### src/rtl/iter_mult_pkg.sv
// Shared types and helpers for the iterative shift-add multiplier.
package iter_mult_pkg;

  typedef enum logic [1:0] {
    IDLE = 2'd0,
    RUN  = 2'd1,
    DONE = 2'd2
  } state_t;

  // Ceiling log2; the counter must hold values 0..WIDTH, so callers pass WIDTH+1.
  function automatic int clog2(input int value);
    int r;
    r = 0;
    for (int i = 0; i < 32; i++) begin
      if ((64'd1 << r) < 64'(value)) r = r + 1;
    end
    return r;
  endfunction

endpackage

### src/rtl/iter_multiplier_twos_mag.sv
// Conditional two's-complement negate: result = negate ? -value : value.
// Used for operand magnitudes and for re-applying the sign to the product.
module twos_mag #(
  parameter int W = 8
) (
  input  logic [W-1:0] value,
  input  logic         negate,
  output logic [W-1:0] result
);

  // Pure combinational negate; negating 0 wraps back to 0.
  always_comb begin
    result = negate ? (~value + {{(W-1){1'b0}}, 1'b1}) : value;
  end

endmodule

### src/rtl/iter_multiplier.sv
// Sequential shift-add multiplier, one partial product per clock.
// Handshake: start is a single-cycle request with operands valid in that
// cycle (accepted in any state, aborting a running operation); busy is high
// while iterating; ready pulses for one cycle when product holds the result.
// Build option ITER_MULT_EARLY_EXIT_EN: stop as soon as the remaining
// multiplier magnitude is zero instead of always running WIDTH iterations.
module iter_multiplier
  import iter_mult_pkg::*;
#(
  parameter int WIDTH = 8
) (
  input  logic               clk,
  input  logic               reset,
  input  logic               sign,
  input  logic               start,
  input  logic [WIDTH-1:0]   multiplicand,
  input  logic [WIDTH-1:0]   multiplier,
  output logic [2*WIDTH-1:0] product,
  output logic               busy,
  output logic               ready
);

  localparam int CW = clog2(WIDTH + 1);

  state_t             state;
  logic [2*WIDTH-1:0] acc;
  logic [2*WIDTH-1:0] ashift;
  logic [WIDTH-1:0]   mag_b_r;
  logic [CW-1:0]      cnt;
  logic               neg_r;

  logic [WIDTH-1:0]   mag_a;
  logic [WIDTH-1:0]   mag_b;
  logic               neg;
  logic [2*WIDTH-1:0] acc_next;
  logic [WIDTH-1:0]   mag_b_next;
  logic [CW-1:0]      cnt_next;
  logic               finish;
  logic [2*WIDTH-1:0] prod_next;

  // Operand magnitudes are formed at WIDTH bits; the most-negative value
  // maps to 2^(WIDTH-1), which still fits as an unsigned magnitude.
  twos_mag #(.W(WIDTH)) u_mag_a (
    .value  (multiplicand),
    .negate (sign & multiplicand[WIDTH-1]),
    .result (mag_a)
  );

  twos_mag #(.W(WIDTH)) u_mag_b (
    .value  (multiplier),
    .negate (sign & multiplier[WIDTH-1]),
    .result (mag_b)
  );

  // Final sign is re-applied at full product width.
  twos_mag #(.W(2*WIDTH)) u_prod_neg (
    .value  (acc_next),
    .negate (neg_r),
    .result (prod_next)
  );

  // Next-iteration datapath values and the termination test.
  always_comb begin
    neg        = sign & (multiplicand[WIDTH-1] ^ multiplier[WIDTH-1]);
    acc_next   = mag_b_r[0] ? (acc + ashift) : acc;
    mag_b_next = mag_b_r >> 1;
    cnt_next   = cnt - {{(CW-1){1'b0}}, 1'b1};
`ifdef ITER_MULT_EARLY_EXIT_EN
    finish     = (cnt_next == '0) || (mag_b_next == '0);
`else
    finish     = (cnt_next == '0);
`endif
  end

  // Control FSM and datapath registers; reset wins over start, start wins over everything else.
  always_ff @(posedge clk) begin
    if (reset) begin
      state   <= IDLE;
      acc     <= '0;
      ashift  <= '0;
      mag_b_r <= '0;
      cnt     <= '0;
      neg_r   <= 1'b0;
      product <= '0;
      busy    <= 1'b0;
      ready   <= 1'b0;
    end else if (start) begin
      state   <= RUN;
      acc     <= '0;
      ashift  <= {{WIDTH{1'b0}}, mag_a};
      mag_b_r <= mag_b;
      cnt     <= CW'(WIDTH);
      neg_r   <= neg;
      busy    <= 1'b1;
      ready   <= 1'b0;
    end else begin
      case (state)
        RUN: begin
          acc     <= acc_next;
          ashift  <= ashift << 1;
          mag_b_r <= mag_b_next;
          cnt     <= cnt_next;
          if (finish) begin
            product <= prod_next;
            state   <= DONE;
            busy    <= 1'b0;
            ready   <= 1'b1;
          end
        end
        DONE: begin
          state <= IDLE;
          ready <= 1'b0;
        end
        default: begin
          state <= IDLE;
          busy  <= 1'b0;
          ready <= 1'b0;
        end
      endcase
    end
  end

endmodule

### config.mk
export PLATFORM = asap7
export DESIGN_NAME = iter_multiplier
export DESIGN_NICKNAME = d
export VERILOG_FILES = /design/src/rtl/iter_mult_pkg.sv /design/src/rtl/iter_multiplier_twos_mag.sv /design/src/rtl/iter_multiplier.sv
export SDC_FILE = /design/constraint.sdc
export NUM_CORES = 1
export LEC_CHECK = 0
export BUFFER_PORTS_ARGS = -buffer_cell BUFx4_ASAP7_75t_R
export CAP_MARGIN = 15
export CORE_MARGIN = 1.2
export CORE_UTILIZATION = 50
export CORNER = BC
export CTS_CLUSTER_SIZE = 30
export DETAILED_ROUTE_END_ITERATION = 16
export HOLD_SLACK_MARGIN = 5.0
export PLACE_DENSITY = 0.7
export SLEW_MARGIN = 20
export SYNTH_ARGS = -nofsm -noshare
export SYNTH_HDL_FRONTEND = slang
export SYNTH_SLANG_ARGS = --single-unit
export TNS_END_PERCENT = 30
### constraint.sdc
# times in ps, capacitances in fF
create_clock -name clk -period 432 [get_ports clk]
set_input_delay 86.4 -clock clk [delete_from_list [all_inputs] [get_ports clk]]
set_output_delay 86.4 -clock clk [all_outputs]
set_load 2 [all_outputs]
==> flow_metrics.env, run 1 <==
export IMPL_ys_ff_latch=64
export IMPL_switching_share_pct=27.2
export IMPL_drc=0
export IMPL_cpMostUsedCell="OA211x2"
export IMPL_path_cells="INVx1 > FAx1 > MAJx2 > OA221x2 > OR3x2 > OA211x2 > OR3x2 > AND5x1 > OA211x2 > AO21x2 > XNOR2x1 > OA211x2"
export IMPL_cts_tree="done"
export IMPL_hold_start="product[14]"
export IMPL_critical_path_class="flip-flop to flip-flop"
export IMPL_comb_power_share_pct=22.7
export IMPL_tns_ps=0
export IMPL_grt_total_usage_pct=7.55
export IMPL_multiInputGateArea_um2=48.1
export IMPL_cp_start_kind="flip-flop"
export IMPL_postSynth_asyncResetShare_pct=0
export IMPL_p_per_area_mw_per_mm2=7520
export IMPL_postRouteAntennaNets=0
export IMPL_worstRegToRegCells=12
export IMPL_vias=5037
export IMPL_avgSynthCellArea_um2=0.124
export IMPL_end_kind="flip-flop"
export IMPL_fin_nets=617
export IMPL_htree_levels=3
export IMPL_postSynthNetCount=613
export IMPL_relSlewSlack_pct=62.1
export IMPL_netlist_instances=592
export IMPL_wirelength_um=1280
export IMPL_gp_congestion=0.565
export IMPL_hpwl_um=949
export IMPL_cp_slowest_cell="DFFHQNx1"
export IMPL_fillerInstances=761
export IMPL_seq_area_um2=18.7
export IMPL_status="complete, no violations"
export IMPL_synth_main_ff_cell="DFFHQNx1"
export IMPL_arrival_ps=410
export IMPL_drv_cap=0
export IMPL_p_leak_nw=52.7
export IMPL_netlist_area_um2=73.2
export IMPL_post_drt_wl_per_cell_um=1.86
export IMPL_setup_viol=0
export IMPL_cts_root_buf="BUFx4"
export IMPL_cts_sinks=64
export IMPL_hold_class="flip-flop to flip-flop"
export IMPL_timing_rr_start="ashift[1]"
export IMPL_ys_types=45
export IMPL_vdd_ir_drop_max_uv=2230
export IMPL_cts_hold_buf=0
export IMPL_slew_violations=0
export IMPL_drtIter0Drc=162
export IMPL_hold_violations=0
export IMPL_cts_setup_buffers=0
export IMPL_port_buffers=37
export IMPL_utilization_pct=54.4
export IMPL_ios=38
export IMPL_dpl_cell_area_um2=75.8
export IMPL_grt_pass1_vias=4492
export IMPL_clkLatencyLatePin_ps=47
export IMPL_grt_pass1_wl_um=2090
export IMPL_fin_crit_sh_pct=84.6
export IMPL_yosysWarnings=1
export IMPL_power_internal_mw=0.426
export IMPL_numCtsBuffers=9
export IMPL_worstMarginPinSlew_ps=121
export IMPL_drive_gt1_share_pct=41.4
export IMPL_drt_pass1_iter_count=4
export IMPL_crit_path_max_incr_delay_ps=54
export IMPL_hold_end="product[14]"
export IMPL_diodes=0
export IMPL_viasPerCell=7.31
export IMPL_core_um2=143
export IMPL_overflow=0
export IMPL_r2r_end="product[13]"
export IMPL_worst_path_buf_inv=1
export IMPL_required_ps=476
export IMPL_skew_ps=2.81
export IMPL_initial_core_util_pct=51.2
export IMPL_dieArea_um2=210
export IMPL_fmax_mhz=2730
export IMPL_p_clk_share_pct=34.0
export IMPL_grt_max_degree=35
export IMPL_area_delta_synth_final_pct=6.37
export IMPL_switching_power_mw=0.159
export IMPL_min_delay_path_depth=2
export IMPL_seqPwrFrac_pct=43.3
export IMPL_rsz0062_at_grt="no"
export IMPL_rrSetupSlack_ps=66
export IMPL_critPathMaxFanout=7
export IMPL_ys_seq_area_share_pct=25.5
export IMPL_final_area_um2=77.9
export IMPL_clk_pin_slew_ps=15
export IMPL_cts_path_max_buffers=2
export IMPL_rows=44
export IMPL_chipHeight_um=14.5
export IMPL_die_w_um=14.5
export IMPL_critPathTopFamily="compound AO/OA/AOI/OAI gates"
export IMPL_layout_min_cycle_time_ps=366
export IMPL_cts_resized_gates=0
-- routing by layer --
layer	global-route usage [%]	routed length [µm]
M3	14.7	623
M5	2.06	19
M7	0	0
M4	2.20	95
M2	17.8	542
M6	0	0
-- worst max path at each step --
stage / start / to / slack [ps] / depth (start not counted)
floorplan: acc[1] / product[13] / 86 / 12
global placement: ashift[1] / product[13] / 68 / 12
detailed placement: ashift[1] / product[13] / 62 / 12
CTS: ashift[1] / product[13] / 67 / 12
global route: ashift[1] / product[12] / 60 / 12
finish: ashift[1] / product[13] / 66 / 12
-- area by class of cell --
| type | count | share of cell area [%] |
|---|---|---|
| well taps | 88 | 3.30 |
| clock buffers | 16 | 2.68 |
| multi-input cells | 427 | 61.8 |
| repair buffers | 39 | 5.15 |
| inverters | 55 | 3.09 |
| flip-flops and latches | 64 | 24.0 |
-- placed cells by master, fill, tap and decap left out, types with 2 or more instances in the layout --
cell type  netlist  layout
AND2x2          25      25
AND3x1          18      18
AND4x1           2       2
AND5x1           5       5
AO211x2          3       3
AO21x1          37      37
AO221x1          3       3
AOI211x1        12      12
AOI21x1         13      13
AOI22x1          2       2
BUFx2           32       2
BUFx4            0      46
BUFx4f           7       3
DFFHQNx1        64      64
INVx1           55      55
MAJx2            9       9
NAND2x1         58      58
NAND3x1          4       4
NOR2x1          21      21
NOR3x1           3       3
OA211x2         60      60
OA21x2          15      15
OA221x2          2       2
OA22x2           3       3
OA31x2           2       2
OAI21x1         10      10
OAI22x1          2       2
OR2x2           19      19
OR3x1           29      29
OR3x2            2       2
OR4x1            6       6
OR4x2            2       2
OR5x1            3       3
XNOR2x1          3       3
XNOR2x2         31      31
XOR2x2          15      15
-- synth_stat cells (all sizes together) (5+ instances only) --
master	n	share of area, %
AND2	26	3.2
AND3	18	2.2
AND5	5	0.80
AO21	38	4.6
AOI21	13	2.1
AOI211	12	2.9
BUF	46	5.5
DFFHQN	64	25
INV	55	3.3
MAJ	9	1.6
NAND2	58	6.9
NOR2	21	2.5
OA21	15	2.1
OA211	60	9.6
OAI21	10	1.6
OR2	20	2.4
OR3	31	3.7
OR4	8	1.2
XNOR2	34	7.5
XOR2	15	3.3
-- cell families after synthesis --
logic type                 synth area share [%]
AOI/OAI and AO/OA                          27.9
DFF                                        25.5
buffers and inverters                      8.75
and+or+nand+nor                            25.2
adders and majority gates                  1.89
xor gates and xnor gates                   10.8
-- metrics by stage --
step | hold slack [ps] | power [mW] | worst slack, ps | instances
2_1_floorplan | 46.5 | 0.380 | 85.6 | 592
3_3_place_gp | 48.5 | 0.392 | 68.4 | 673
3_5_place_dp | 48.4 | 0.393 | 62.4 | 673
4_1_cts | 48.7 | 0.588 | 67.4 | 689
5_1_grt | 51.1 | 0.601 | 60.1 | 689
6_report | 48.7 | 0.585 | 66.3 | 689
-- power groups by stage --
stage	Combinational [mW]	Clock, mW	Sequential [mW]
after floorplan	0.130	0	0.251
after global placement	0.132	0	0.261
after detailed placement	0.133	0	0.261
after CTS	0.133	0.202	0.253
after global routing	0.139	0.209	0.254
final	0.133	0.199	0.253
-- registers in the layout, summed over array words and instances, names as in the netlist --
register / cells
product: 16
state: 2
busy: 1
ashift: 16
mag_b_r: 8
cnt: 4
neg_r: 1
acc: 16
-- tightest hold or removal path, stage by stage, from the launching register on --
cell	delay, ps
DFFHQNx1	41
AOI22x1	7
AND4x1	13
Power figures use the tool's default switching activity.
==> run 2: changes to the inputs <==
--- a/config.mk
+++ b/config.mk
@@ -5,6 +5,7 @@
 export SDC_FILE = /design/constraint.sdc
 export NUM_CORES = 1
 export LEC_CHECK = 0
+export ABC_AREA = 1
 export BUFFER_PORTS_ARGS = -buffer_cell BUFx4_ASAP7_75t_R
 export CAP_MARGIN = 15
 export CORE_MARGIN = 1.2
@@ -13,7 +14,7 @@
 export CTS_CLUSTER_SIZE = 30
 export DETAILED_ROUTE_END_ITERATION = 16
 export HOLD_SLACK_MARGIN = 5.0
-export PLACE_DENSITY = 0.7
+export PLACE_DENSITY = 0.72
 export SLEW_MARGIN = 20
 export SYNTH_ARGS = -nofsm -noshare
 export SYNTH_HDL_FRONTEND = slang
==> constraint.sdc (replaced) <==
# times in ps, capacitances in fF
create_clock -name clk -period 320 [get_ports clk]
set_input_delay 64 -clock clk [delete_from_list [all_inputs] [get_ports clk]]
set_output_delay 64 -clock clk [all_outputs]
set_load 2 [all_outputs]
==> flow_metrics.env, run 2 <==
export IMPL_clk_pin_slew_ps=19
export IMPL_m2_length_um=495
export IMPL_holdWs_ps=29.1
export IMPL_grt_pass1_wl_um=2210
export IMPL_cp_slowest_cell="DFFHQNx1"
export IMPL_hold_class="primary input to flip-flop"
export IMPL_htree_levels=3
export IMPL_status="complete, no violations"
export IMPL_yosys_top_cells_area="DFFHQNx1 26%, AOI21x1 12%, OA21x2 8.1%"
export IMPL_utilization_pct=56.8
export IMPL_vdd_ir_drop_max_uv=3840
export IMPL_cts_setup_buffers=0
export IMPL_tns_ps=0
export IMPL_yosysWarnings=1
export IMPL_clkLatencyLatePin_ps=49
export IMPL_synth_common_cells="105 x INVx1, 73 x AOI21x1, 64 x DFFHQNx1"
export IMPL_drtIter0Drc=127
export IMPL_gp_congestion=0.543
export IMPL_avgSynthCellArea_um2=0.117
export IMPL_hpwl_um=1040
export IMPL_fin_crit_sh_pct=94.0
export IMPL_ys_ff_latch=64
export IMPL_cts_resized_gates=0
export IMPL_netlist_instances=627
export IMPL_p_per_area_mw_per_mm2=10300
export IMPL_area_delta_synth_final_pct=11.0
export IMPL_dieArea_um2=210
export IMPL_overflow=0
export IMPL_postSynth_asyncResetShare_pct=0
export IMPL_drt_pass1_iter_count=4
export IMPL_final_common_cell="INVx1"
export IMPL_layout_common_cells="105 x INVx1, 73 x AOI21x1, 64 x DFFHQNx1, 62 x NOR2x1, 58 x OA21x2"
export IMPL_chipHeight_um=14.5
export IMPL_critPathTopFamily="simple AND/OR/NAND/NOR gates"
export IMPL_relSlewSlack_pct=70.0
export IMPL_p_leak_nw=53.4
export IMPL_wirelength_um=1310
export IMPL_fin_nets=686
export IMPL_m4WireLength_um=90
export IMPL_cts_sinks=64
export IMPL_routed_wl_m3_um=706
export IMPL_min_delay_path_depth=2
export IMPL_synth_largest_area_cell="DFFHQNx1"
export IMPL_netlist_area_um2=73.1
export IMPL_synth_top_area_share_pct=25.5
export IMPL_setup_viol=0
export IMPL_worstRegToRegCells=15
export IMPL_drive_gt1_share_pct=30.3
export IMPL_hold_start="reset"
export IMPL_crit_path_max_incr_delay_ps=51
export IMPL_hold_violations=0
export IMPL_cts_root_buf="BUFx4"
export IMPL_postRouteAntennaNets=0
export IMPL_layout_min_cycle_time_ps=301
export IMPL_crit_start="acc[0]"
export IMPL_cpMostUsedCell="NOR2x1"
export IMPL_ys_types=37
export IMPL_reg_top3="acc (16), ashift (16), product (16)"
export IMPL_cp_start_kind="flip-flop"
export IMPL_ys_seq_area_share_pct=25.5
export IMPL_dpl_cell_area_um2=78.8
export IMPL_skew_ps=3.85
export IMPL_timing_rr_start="acc[0]"
export IMPL_grt_max_degree=30
export IMPL_viasPerCell=6.68
export IMPL_slew_violations=0
export IMPL_synth_main_ff_cell="DFFHQNx1"
export IMPL_path_cells="NOR2x1 > FAx1 > BUFx3 > NOR2x1 > NAND2x1 > NOR2x1 > OAI21x1 > NAND2x1 > XOR2x2 > OAI21x1 > OAI21x1 > NAND3x2 > NOR2x1 > AOI21x1 > AOI21x1"
export IMPL_grt_pass1_vias=4839
export IMPL_yosysMostFrequentCell="INVx1"
export IMPL_critPathMaxFanout=5
export IMPL_rows=44
export IMPL_grt_total_usage_pct=8.03
export IMPL_fmax_mhz=3330
export IMPL_worstMarginPinSlew_ps=95.9
export IMPL_numCtsBuffers=9
export IMPL_cts_path_max_buffers=2
export IMPL_cts_hold_buf=0
export IMPL_drv_cap=0
export IMPL_worst_path_buf_inv=1
export IMPL_core_um2=143
export IMPL_final_area_um2=81.2
export IMPL_drc=0
export IMPL_post_drt_wl_per_cell_um=1.73
export IMPL_ios=38
export IMPL_required_ps=359
export IMPL_postSynthNetCount=648
export IMPL_cp_depth=15
export IMPL_die_w_um=14.5
export IMPL_cts_tree="done"
export IMPL_rsz0062_at_grt="no"
export IMPL_critical_path_class="flip-flop to flip-flop"
export IMPL_initial_core_util_pct=51.1
export IMPL_port_buffers=37
export IMPL_end_kind="flip-flop"
export IMPL_diodes=0
export IMPL_vias=5065
export IMPL_arrival_ps=339
-- run 2: cell count changes after synthesis, sizes merged, moves of 28 or more --
cell,change
NOR2,+45
AOI21,+60
INV,+51
OA21,+43
OR3,-30
OA211,-56
OAI21,+28
-- run 2: worst paths after layout --
| path | endpoint | slack, ps |
|---|---|---|
| worst max-delay path | product[12] | 19 |
| worst min-delay path | mag_b_r[2] | 29 |
| worst max register to register | product[12] | 19 |
| worst min register to register | product[0] | 36 |
-- run 2: cells by family after synthesis --
family          Yosys count  share of synthesized area [%]
compound gates          227                           34.1
xor+xnor                 40                           8.85
fa+ha+maj                 4                          0.817
buf+inv                 129                           8.97
flops                    64                           25.5
simple gates            163                           21.7
-- run 2: metal layers --
metal | global-route usage, % | part of all wire, % | up-vias
M1 | - | - | 2104
M2 | 16.5 | 38 | 2747
M3 | 17.9 | 54 | 179
M4 | 2.78 | 6.9 | 35
M5 | 1.31 | 1.6 | 0
M6 | 0 | 0 | 0
M7 | 0 | 0 | -
-- run 2: stage by stage --
step	power, mW	cells	setup slack [ps]
detailed placement	0.534	742	16.0
floorplan	0.506	627	16.7
global route	0.860	758	6.43
global placement	0.533	742	20.5
CTS	0.842	758	19.2
finish	0.840	758	19.3
-- run 2: power by group --
part           switching [mW]  total [mW]  internal, mW
Sequential             0.0143       0.330         0.316
Combinational           0.107       0.193        0.0854
Clock                   0.132       0.317         0.185
-- run 2: layout make-up --
type	instances	area, µm²
inverter	106	4.65
multi-input combinational	434	47.9
sequential	64	18.7
clock buffer	13	2.14
clock inverter	3	0.292
timing repair buffer	50	4.97
tap	88	2.57
fill	774	61.9
==> run 3: changes to the inputs <==
--- a/config.mk
+++ b/config.mk
@@ -8,7 +8,6 @@
 export ABC_AREA = 1
 export BUFFER_PORTS_ARGS = -buffer_cell BUFx4_ASAP7_75t_R
 export CAP_MARGIN = 15
-export CORE_MARGIN = 1.2
 export CORE_UTILIZATION = 50
 export CORNER = BC
 export CTS_CLUSTER_SIZE = 30
==> constraint.sdc (replaced) <==
# times in ps, capacitances in fF
create_clock -name clk -period 320 [get_ports clk]
set_input_delay 64 -clock clk [delete_from_list [all_inputs] [get_ports clk]]
set_output_delay 64 -clock clk [all_outputs]
set_load 10 [all_outputs]
==> flow_metrics.env, run 3 (synthesis gave the netlist of run 2 again) <==
export IMPL_cp_slowest_cell="DFFHQNx1"
export IMPL_worstRegToRegCells=12
export IMPL_drtIter0Drc=85
export IMPL_critPathMaxFanout=4
export IMPL_final_area_um2=81.1
export IMPL_layout_common_cells="105 x INVx1, 73 x AOI21x1, 64 x DFFHQNx1, 62 x NOR2x1, 58 x OA21x2"
export IMPL_cts_root_buf="BUFx4"
export IMPL_rrSetupSlack_ps=18
export IMPL_skew_ps=3.64
export IMPL_arrival_ps=342
export IMPL_path_cells="NOR2x1 > FAx1 > OA21x2 > NAND2x1 > NOR2x2 > NAND2x2 > NOR2x2 > AOI21x1 > NOR3x2 > NAND3x1 > XOR2x1 > OA21x2"
export IMPL_fillerInstances=716
export IMPL_hold_violations=0
export IMPL_min_delay_path_depth=2
export IMPL_relSlewSlack_pct=69.9
export IMPL_power_internal_mw=0.587
export IMPL_r2r_end="product[10]"
export IMPL_slew_violations=0
export IMPL_grt_pass1_wl_um=2180
export IMPL_initial_core_util_pct=51.1
export IMPL_cp_start_kind="flip-flop"
export IMPL_switching_share_pct=30.2
export IMPL_timing_rr_start="ashift[0]"
export IMPL_vdd_ir_drop_max_uv=3050
export IMPL_viasPerCell=6.62
export IMPL_hold_end="mag_b_r[2]"
export IMPL_drt_pass1_iter_count=4
export IMPL_ios=38
export IMPL_cts_sinks=64
export IMPL_grt_pass1_vias=4866
export IMPL_critical_path_class="flip-flop to flip-flop"
export IMPL_port_buffers=37
export IMPL_drc=0
export IMPL_cts_tree="done"
export IMPL_cts_resized_gates=0
export IMPL_cts_setup_buffers=0
export IMPL_reg_top3="acc (16), ashift (16), product (16)"
export IMPL_htree_levels=3
export IMPL_hpwl_um=1020
export IMPL_numCtsBuffers=9
export IMPL_wirelength_um=1300
export IMPL_dpl_cell_area_um2=78.7
export IMPL_fmax_mhz=3310
export IMPL_rows=44
export IMPL_crit_path_max_incr_delay_ps=50
export IMPL_drv_cap=0
export IMPL_seqPwrFrac_pct=39.3
export IMPL_cts_hold_buf=0
export IMPL_critPathTopFamily="simple AND/OR/NAND/NOR gates"
export IMPL_cts_path_max_buffers=2
export IMPL_fin_nets=685
export IMPL_overflow=0
export IMPL_clkLatencyLatePin_ps=48
export IMPL_post_drt_wl_per_cell_um=1.72
export IMPL_worstMarginPinSlew_ps=96.3
export IMPL_drive_gt1_share_pct=30.2
export IMPL_worst_path_buf_inv=0
export IMPL_postRouteAntennaNets=0
export IMPL_end_kind="flip-flop"
export IMPL_setup_viol=0
export IMPL_grt_total_usage_pct=8.51
export IMPL_layout_min_cycle_time_ps=302
export IMPL_clk_pin_slew_ps=18
export IMPL_fin_crit_sh_pct=94.3
export IMPL_hold_class="primary input to flip-flop"
export IMPL_status="complete, no violations"
export IMPL_grt_max_degree=30
export IMPL_diodes=0
export IMPL_chipHeight_um=14.1
export IMPL_switching_power_mw=0.254
export IMPL_p_leak_nw=53.3
export IMPL_required_ps=360
export IMPL_p_clk_share_pct=37.4
export IMPL_area_delta_synth_final_pct=10.9
export IMPL_gp_congestion=0.552
export IMPL_dieArea_um2=199
export IMPL_tns_ps=0
export IMPL_hold_start="reset"
export IMPL_final_common_cell="INVx1"
export IMPL_die_w_um=14.1
export IMPL_p_per_area_mw_per_mm2=10400
export IMPL_rsz0062_at_grt="no"
export IMPL_core_um2=143
export IMPL_comb_power_share_pct=23.3
export IMPL_vias=5015
## run 3: power by group through the flow
stage                     registers, mW  logic (mW)  clock network, mW
final                             0.331       0.196              0.314
after global routing              0.331       0.204              0.327
after CTS                         0.331       0.196              0.317
after detailed placement          0.342       0.196                  0
after global placement            0.342       0.194                  0
after floorplan                   0.340       0.170                  0
## run 3: worst max path at each step
| stage | start | to | slack [ps] | cells past startpoint |
|---|---|---|---|---|
| after floorplan | acc[1] | product[10] | 17 | 12 |
| after global placement | ashift[0] | product[10] | 19 | 12 |
| after detailed placement | ashift[0] | product[10] | 14 | 12 |
| after CTS | acc[0] | product[10] | 17 | 12 |
| after global routing | ashift[0] | product[10] | 4 | 12 |
| final | ashift[0] | product[10] | 18 | 12 |
## run 3: area by class of cell
type                    instances  area [µm²]  share of cell area [%]
clock inverters                 3       0.292                   0.360
repair buffers                 49        4.88                    6.02
clock buffers                  13        2.14                    2.64
flip-flops and latches         64        18.7                    23.0
multi-input cells             434        47.9                    59.1
inverters                     106        4.65                    5.73
well taps                      88        2.57                    3.16
## run 3: per-layer routing
layer	GRT usage, %	up-vias	wire length [µm]
M2	17.7	2735	499
M4	2.53	31	76
M5	2.03	0	25
M6	0	0	0
M7	0	-	0
M3	18.7	146	697
M1	-	2103	-
## run 3: stage by stage
stage               hold WS [ps]  total power, mW  setup slack, ps  utilization, %  instances
global route                28.5            0.862             3.61            56.7        757
floorplan                   35.1            0.509             16.7               -        627
CTS                         29.8            0.844             16.8            56.7        757
finish                      30.1            0.841             18.3            56.7        757
detailed placement          36.2            0.538             13.6            55.0        741
global placement            36.0            0.536             18.6            55.0        741
